### src/rtl/muldiv_pkg.sv
// Shared definitions for the RV32M multiply/divide sequencer.
// State encoding, func3 opcodes, default width and special-case result constants.
package muldiv_pkg;

  localparam int XLEN_DEF = 32;
  localparam int CNT_W    = 6;

  typedef enum logic [2:0] {
    ST_IDLE = 3'd0,
    ST_PREP = 3'd1,
    ST_CALC = 3'd2,
    ST_FIN  = 3'd3,
    ST_DONE = 3'd4
  } state_t;

  localparam logic [2:0] F3_MUL    = 3'b000;
  localparam logic [2:0] F3_MULH   = 3'b001;
  localparam logic [2:0] F3_MULHSU = 3'b010;
  localparam logic [2:0] F3_MULHU  = 3'b011;
  localparam logic [2:0] F3_DIV    = 3'b100;
  localparam logic [2:0] F3_DIVU   = 3'b101;
  localparam logic [2:0] F3_REM    = 3'b110;
  localparam logic [2:0] F3_REMU   = 3'b111;

  localparam logic [XLEN_DEF-1:0] DIV_ZERO_RES = '1;

  function automatic logic is_div_op(input logic [2:0] f3);
    return f3[2];
  endfunction

endpackage

### src/rtl/muldiv_step.sv
// One iteration of the mul/div datapath: shift-add multiply or restoring divide.
// Purely combinational; accumulator is {high half, low half} of a 2*XLEN register.
// No flow control; the sequencer decides when the step result is captured.
module muldiv_step
  import muldiv_pkg::*;
#(
  parameter int XLEN = XLEN_DEF
) (
  input  logic              is_div,
  input  logic [2*XLEN-1:0] acc,
  input  logic [XLEN-1:0]   opnd,
  output logic [2*XLEN-1:0] acc_nxt
);

  logic [XLEN:0]   sum;
  logic [2*XLEN:0] mul_sh;
  logic [XLEN:0]   trial;
  logic [XLEN-1:0] rem_sh;

  always_comb begin
    sum     = '0;
    mul_sh  = '0;
    trial   = '0;
    rem_sh  = '0;
    acc_nxt = acc;
    if (is_div) begin
      // Low half holds the dividend being shifted out and the quotient shifted in.
      trial  = {acc[2*XLEN-1:XLEN], acc[XLEN-1]} - {1'b0, opnd};
      rem_sh = {acc[2*XLEN-2:XLEN], acc[XLEN-1]};
      if (!trial[XLEN]) begin
        acc_nxt = {trial[XLEN-1:0], acc[XLEN-2:0], 1'b1};
      end else begin
        acc_nxt = {rem_sh, acc[XLEN-2:0], 1'b0};
      end
    end else begin
      sum     = {1'b0, acc[2*XLEN-1:XLEN]} + {1'b0, (acc[0] ? opnd : {XLEN{1'b0}})};
      mul_sh  = {sum, acc[XLEN-1:0]};
      acc_nxt = mul_sh[2*XLEN:1];
    end
  end

endmodule

### src/rtl/mul_div_sequencer.sv
// Multi-cycle RV32M mul/div engine; MUL_DIV_FAST_MUL_EN computes multiplies in one step.
// Latency: 35 cycles start-to-done (2 for div special cases, 3 for fast multiplies).
// Holds the pipeline with busy in PREP/CALC/FIN; flush cancels without done.
module mul_div_sequencer
  import muldiv_pkg::*;
#(
  parameter int XLEN = XLEN_DEF
) (
  input  logic            CLK,
  input  logic            RESET,
  input  logic            start,
  input  logic [2:0]      func3,
  input  logic [XLEN-1:0] operand_a,
  input  logic [XLEN-1:0] operand_b,
  input  logic            flush,
  output logic            busy,
  output logic            done,
  output logic [XLEN-1:0] result
);

  localparam logic [XLEN-1:0] SMIN = {1'b1, {(XLEN-1){1'b0}}};

  state_t state, state_nxt;

  logic [2:0]        op;
  logic [XLEN-1:0]   a_reg, b_reg;
  logic [2*XLEN-1:0] acc, acc_step;
  logic [CNT_W-1:0]  cnt;
  logic              neg_res;

  logic              is_div, a_signed, b_signed, a_neg, b_neg, neg_calc;
  logic [XLEN-1:0]   abs_a, abs_b;
  logic              div_zero, div_ovf, special;
  logic [XLEN-1:0]   special_res;
  logic [2*XLEN-1:0] prod_fix;
  logic [XLEN-1:0]   quo_fix, rem_fix, fin_res;
`ifdef MUL_DIV_FAST_MUL_EN
  logic [2*XLEN-1:0] fast_prod;
`endif

  // Operand conditioning, valid while in PREP (operands are still raw then).
  always_comb begin
    is_div   = is_div_op(op);
    a_signed = (op == F3_MULH) || (op == F3_MULHSU) || (op == F3_DIV) || (op == F3_REM);
    b_signed = (op == F3_MULH) || (op == F3_DIV) || (op == F3_REM);
    a_neg    = a_signed && a_reg[XLEN-1];
    b_neg    = b_signed && b_reg[XLEN-1];
    abs_a    = a_neg ? (~a_reg + 1'b1) : a_reg;
    abs_b    = b_neg ? (~b_reg + 1'b1) : b_reg;
    neg_calc = (op == F3_REM) ? a_neg : (a_neg ^ b_neg);

    div_zero = (b_reg == '0);
    div_ovf  = ((op == F3_DIV) || (op == F3_REM)) && (a_reg == SMIN) && (b_reg == '1);
    special  = is_div && (div_zero || div_ovf);

    special_res = XLEN'(DIV_ZERO_RES);
    if (div_zero) begin
      if ((op == F3_REM) || (op == F3_REMU)) special_res = a_reg;
    end else if (op == F3_REM) begin
      special_res = '0;
    end else begin
      special_res = SMIN;
    end
  end

`ifdef MUL_DIV_FAST_MUL_EN
  assign fast_prod = {{XLEN{1'b0}}, abs_a} * {{XLEN{1'b0}}, abs_b};
`endif

  muldiv_step #(.XLEN(XLEN)) u_step (
    .is_div  (is_div),
    .acc     (acc),
    .opnd    (b_reg),
    .acc_nxt (acc_step)
  );

  // Sign correction and output selection for FIN.
  always_comb begin
    prod_fix = neg_res ? (~acc + 1'b1) : acc;
    quo_fix  = neg_res ? (~acc[XLEN-1:0] + 1'b1) : acc[XLEN-1:0];
    rem_fix  = neg_res ? (~acc[2*XLEN-1:XLEN] + 1'b1) : acc[2*XLEN-1:XLEN];
    case (op)
      F3_MUL:                        fin_res = prod_fix[XLEN-1:0];
      F3_MULH, F3_MULHSU, F3_MULHU:  fin_res = prod_fix[2*XLEN-1:XLEN];
      F3_DIV, F3_DIVU:               fin_res = quo_fix;
      default:                       fin_res = rem_fix;
    endcase
  end

  always_ff @(posedge CLK) begin
    if (!RESET) state <= ST_IDLE;
    else        state <= state_nxt;
  end

  always_comb begin
    state_nxt = state;
    case (state)
      ST_IDLE: if (start && !flush) state_nxt = ST_PREP;
      ST_PREP: begin
        if (flush)        state_nxt = ST_IDLE;
        else if (special) state_nxt = ST_DONE;
`ifdef MUL_DIV_FAST_MUL_EN
        else if (!is_div) state_nxt = ST_FIN;
`endif
        else              state_nxt = ST_CALC;
      end
      ST_CALC: begin
        if (flush)          state_nxt = ST_IDLE;
        else if (cnt == '0) state_nxt = ST_FIN;
      end
      ST_FIN:  state_nxt = flush ? ST_IDLE : ST_DONE;
      ST_DONE: state_nxt = ST_IDLE;
      default: state_nxt = ST_IDLE;
    endcase
  end

  always_comb begin
    busy = (state == ST_PREP) || (state == ST_CALC) || (state == ST_FIN);
    done = (state == ST_DONE);
  end

  always_ff @(posedge CLK) begin
    if (!RESET) begin
      op      <= '0;
      a_reg   <= '0;
      b_reg   <= '0;
      acc     <= '0;
      cnt     <= '0;
      neg_res <= 1'b0;
      result  <= '0;
    end else begin
      case (state)
        ST_IDLE: begin
          if (start && !flush) begin
            op    <= func3;
            a_reg <= operand_a;
            b_reg <= operand_b;
          end
        end
        ST_PREP: begin
          // Multiplier and dividend both start in the low half of the accumulator.
          acc     <= {{XLEN{1'b0}}, abs_a};
          b_reg   <= abs_b;
          cnt     <= CNT_W'(XLEN - 1);
          neg_res <= neg_calc;
`ifdef MUL_DIV_FAST_MUL_EN
          if (!is_div) acc <= fast_prod;
`endif
          if (special && !flush) result <= special_res;
        end
        ST_CALC: begin
          acc <= acc_step;
          if (cnt != '0) cnt <= cnt - 1'b1;
        end
        ST_FIN: begin
          if (!flush) result <= fin_res;
        end
        default: ;
      endcase
    end
  end

endmodule

### config.mk
export PLATFORM = asap7
export DESIGN_NAME = mul_div_sequencer
export DESIGN_NICKNAME = d
export VERILOG_FILES = /design/src/rtl/muldiv_pkg.sv /design/src/rtl/muldiv_step.sv /design/src/rtl/mul_div_sequencer.sv
export SDC_FILE = /design/constraint.sdc
export NUM_CORES = 1
export LEC_CHECK = 0
export ABC_AREA = 1
export BUFFER_PORTS_ARGS = -buffer_cell BUFx2_ASAP7_75t_R
export CAP_MARGIN = 20
export CORE_MARGIN = 1
export CORE_UTILIZATION = 24
export CORNER = WC
export DETAILED_ROUTE_END_ITERATION = 8
export HOLD_SLACK_MARGIN = 10.0
export SYNTH_ARGS = -nofsm -noshare
export SYNTH_HDL_FRONTEND = slang
export SYNTH_SLANG_ARGS = --single-unit
### constraint.sdc
# times in ps, capacitances in fF
create_clock -name CLK -period 1240 [get_ports CLK]
set_input_delay 124 -clock CLK [delete_from_list [all_inputs] [get_ports CLK]]
set_output_delay 124 -clock CLK [all_outputs]
set_load 3 [all_outputs]
==> impl.org <==
** Placement
- In this run, placement finished with an instance count of around 3,400.
- In this run the cell area measured after placement is 338 sq um.
- Port buffering added roughly 100 buffers.
- Routability Congestion :: 0.625
- Estimated wirelength of the detail-placed design :: 7.89 mm
- Timing analysis after detailed placement gives a worst setup slack of 383 ps.

** Yosys
- Sorting the synthesized cells by how often they occur yields NAND2x1_ASAP7_75t_R, NOR2x1_ASAP7_75t_R, OAI21x1_ASAP7_75t_R.
- The synthesized design spends more area on one cell type than any other, namely DFFHQNx1_ASAP7_75t_R.
- Of all flip-flops after synthesis, the portion carrying an async set or reset was 0%.
- Share of the synthesized area in the top cell type :: 15.0%
- Most instantiated library cell after synthesis :: NAND2x1_ASAP7_75t_R
- For this run, the number of Yosys warnings is 1.
- Yosys attributes the largest share of cell area to DFFHQNx1_ASAP7_75t_R, NAND2x1_ASAP7_75t_R, OAI21x1_ASAP7_75t_R.
- Syn Area/Cell :: 0.108 sq um
- Flip-flop and latch count after synthesis :: 173
- In the synthesized netlist the dominant register cell turns out to be DFFHQNx1_ASAP7_75t_R.
- Post-Syn Area :: 336 sq um
- Number of distinct library cells after synthesis :: 46
- Nets in the synthesized netlist :: 3,173
- Synth Instances :: 3,100
- Sequential fraction of the synthesis area :: 15.0%

** Setup path
- Type of destination of the critical path :: flop
- The worst setup path is launched from a flop.
- Reg2Reg Capture Point :: acc[18]
- Startpoint of the worst-slack reg-to-reg timing path :: op[2]
- The worst register-to-register path has a setup slack of 342 ps.
- CP arrival :: 995 ps
- For the worst setup path, the data required time is between 1000 and 1500 ps.
- CP Launch Point :: op[2]
- Counting cells, the worst reg-to-reg path comes to 13.
- End point of the critical path :: acc[18]
- Of all nets on the critical path, the largest fanout is 38.
- The critical path in this run is classified as reg -> reg.

** Clock tree
- The longest clock path from root to sink contains 2 buffers.
- Post-CTS Hold Fix Bufs :: 0
- The root buffer cell chosen for the clock tree is BUFx8_ASAP7_75t_R.
- Clock tree synthesis inserted a total of 17 buffers.
- Clock-pin slew was measured on the worst setup and hold paths at approximately 24 ps.
- Source-to-sink clock delay at the later pin of the worst-skew pair :: 132 ps
- Number of clock sinks seen by CTS :: 173
- H-tree levels :: 4
- TritonCTS built the clock tree.
- After clock tree synthesis, the repair step resized 0 gates.
- Number of buffers inserted to repair setup after CTS :: 0

** Status
- Outcome :: completed

** STA
- In the final timing run, aggregate negative setup slack is 0 ps.
- Minimum clock period :: 898 ps
- The clock arrives with ~18 ps of skew.
- Crit share post-route :: 72.4%
- Final Hold Slack :: around 28 ps
- Worst slew slack as a fraction of its limit :: between 10% and 20%
- The total count of hold-check failures in the final report came to 0.
- At the pin with the least slew margin, the transition time is 272 ps.
- Based on the critical path, the design can be clocked at up to 1110 MHz.
- Crit path setup slack, layout :: ~340 ps
- Setup repair after global routing left no endpoint under its margin.
- The number of max-slew violations in the final report came to 0.
- Setup-failing EPs final :: 0

** Detailed routing
- Before antenna repair, the detailed router went through 6 iterations.
- Using the TritonRoute via totals, the vias-per-cell ratio works out to approximately 7.9.
- After detailed routing, the number of remaining DRC violations is 0.
- Routed wire length :: 9.95 mm
- The first routing iteration left 470 violations.
- Count of vias placed by the detailed router :: roughly 27,000
- Antenna Nets Post-Route :: 0
- Final routed wire length divided by cell count :: 2.93 um

** Floorplan
- In this run the standard cell core region covers 1390 sq um.
- Die area :: around 1600 sq um
- Once the floorplan was initialized, standard cells occupied around a quarter of the core.
- Horiz. Die Dim :: a little under 40 um
- From bottom edge to top edge, the die measures 39.4 um.
- Rows :: about 140
- For this design the top-level I/O count stands at 105.

** Global route
- The via count of the first global-routing pass is roughly 23,000.
- The first global-routing pass estimated approximately 14 mm of wire.
- Aggregate global-route resource usage :: 7.54%
- The total overflow left after global routing is 0.
- Maximum number of pins on one net before global-route repair :: 64

** Final layout
- Max FFs per register :: between 60 and 70
- Summing all non-filler instances in the final layout gives an area of 346 sq um.
- Final std cells w/o fill :: 3,398
- Final core utilization :: between 20% and 30%
- Cells with a size suffix above 1 make up 21.8% of the layout.
- Final #Nets :: 3,112
- Ant diodes :: 0
- Area Growth Syn to Fin :: 3.10%
- The layout has 6,142 filler cells.
- Ranked by flip-flop count, first place goes to acc.

** Hold path
- The min-delay analysis places its worst path in the category in -> reg.

** Power and ir drop
- The design draws between 0.5 and 0.6 mW.
- The worst-case IR drop observed on VDD is 0.00113 V.
- In this run the static leakage power is 4620 nW.
- PwrDens :: around 1500 nW/um^2

** Flow run
- The tool flagged a number of max-cap violations equal to 0.
-- worst min path at each step --
stage	cells past startpoint	slack, ps	start	end
after global routing	2	16	operand_a[17]	a_reg[17]
after detailed placement	1	97	cnt[1]	cnt[1]
after floorplan	1	91	cnt[1]	cnt[1]
after global placement	1	95	cnt[1]	cnt[1]
final	2	28	operand_a[17]	a_reg[17]
after CTS	2	15	operand_a[17]	a_reg[17]
-- cell usage in the layout (no fill, tap or decap), types with 4 or more instances in the layout --
master,instances
AND2x2_ASAP7_75t_R,114
BUFx2_ASAP7_75t_R,125
NAND3x1_ASAP7_75t_R,58
NOR2x1_ASAP7_75t_R,332
OA21x2_ASAP7_75t_R,130
BUFx16f_ASAP7_75t_R,16
AO21x1_ASAP7_75t_R,158
AOI221x1_ASAP7_75t_R,26
OR4x1_ASAP7_75t_R,9
INVx1_ASAP7_75t_R,312
AND3x1_ASAP7_75t_R,81
INVx2_ASAP7_75t_R,27
NAND2x1_ASAP7_75t_R,483
OA211x2_ASAP7_75t_R,42
OR3x1_ASAP7_75t_R,46
BUFx3_ASAP7_75t_R,8
OR2x2_ASAP7_75t_R,6
CKINVDCx8_ASAP7_75t_R,4
AO22x1_ASAP7_75t_R,5
BUFx5_ASAP7_75t_R,4
NOR2x2_ASAP7_75t_R,19
XNOR2x2_ASAP7_75t_R,25
XOR2x2_ASAP7_75t_R,108
AND4x1_ASAP7_75t_R,33
OAI21x1_ASAP7_75t_R,331
INVx6_ASAP7_75t_R,4
NOR3x1_ASAP7_75t_R,15
INVx3_ASAP7_75t_R,5
AOI21x1_ASAP7_75t_R,311
NAND2x2_ASAP7_75t_R,8
DFFHQNx1_ASAP7_75t_R,170
-- worst max-delay path, cell delays in order, from the launching register on --
cell and delay (ps):
DFFHQNx3_ASAP7_75t_R 168, INVx4_ASAP7_75t_R 97, NAND2x1_ASAP7_75t_R 63, NAND2x1_ASAP7_75t_R 43, AO21x1_ASAP7_75t_R 43, NAND2x1_ASAP7_75t_R 24
BUFx2_ASAP7_75t_R 75, INVx1_ASAP7_75t_R 43, BUFx2_ASAP7_75t_R 86, OAI21x1_ASAP7_75t_R 45, AND2x2_ASAP7_75t_R 43, AO21x1_ASAP7_75t_R 32
AO21x1_ASAP7_75t_R 36, AOI221x1_ASAP7_75t_R 23
-- cell families (layout without fill, tap and decap cells) --
| group | count (synthesis) | in the layout | synth area share [%] |
|---|---|---|---|
| and+or+nand+nor | 1211 | 1211 | 34.0 |
| AOI/OAI and AO/OA | 1016 | 1016 | 34.2 |
| buffers and inverters | 563 | 515 | 10.2 |
| DFF | 173 | 173 | 15.0 |
| xor gates and xnor gates | 134 | 134 | 6.41 |
| adders and majority gates | 3 | 3 | 0.161 |
-- routing by layer --
metal	part of all wire, %	global-route usage [%]	wire length (um)
M2	40	18.5	3970
M7	0	0	0
M6	0	0	0
M3	47	14.6	4700
M5	2.3	1.48	225
M4	11	2.15	1060
-- power breakdown --
part | switching [mW] | leakage (nW) | internal (mW) | total (mW)
clock | 0.0694 | 150 | 0.0812 | 0.151
combinational | 0.117 | 4010 | 0.0789 | 0.200
sequential | 0.0209 | 456 | 0.144 | 0.165
-- cell type report --
class	count	area (sq um)	share of cell area (%)
sequential	173	50.5	14.6
tap	346	10.1	2.92
multi-input combinational	2364	251	72.5
timing repair buffer	138	10.4	3.01
clock buffer	18	5.42	1.57
clock inverter	14	3.02	0.872
inverter	345	15.7	4.53
(Power assumes the default switching activity.)
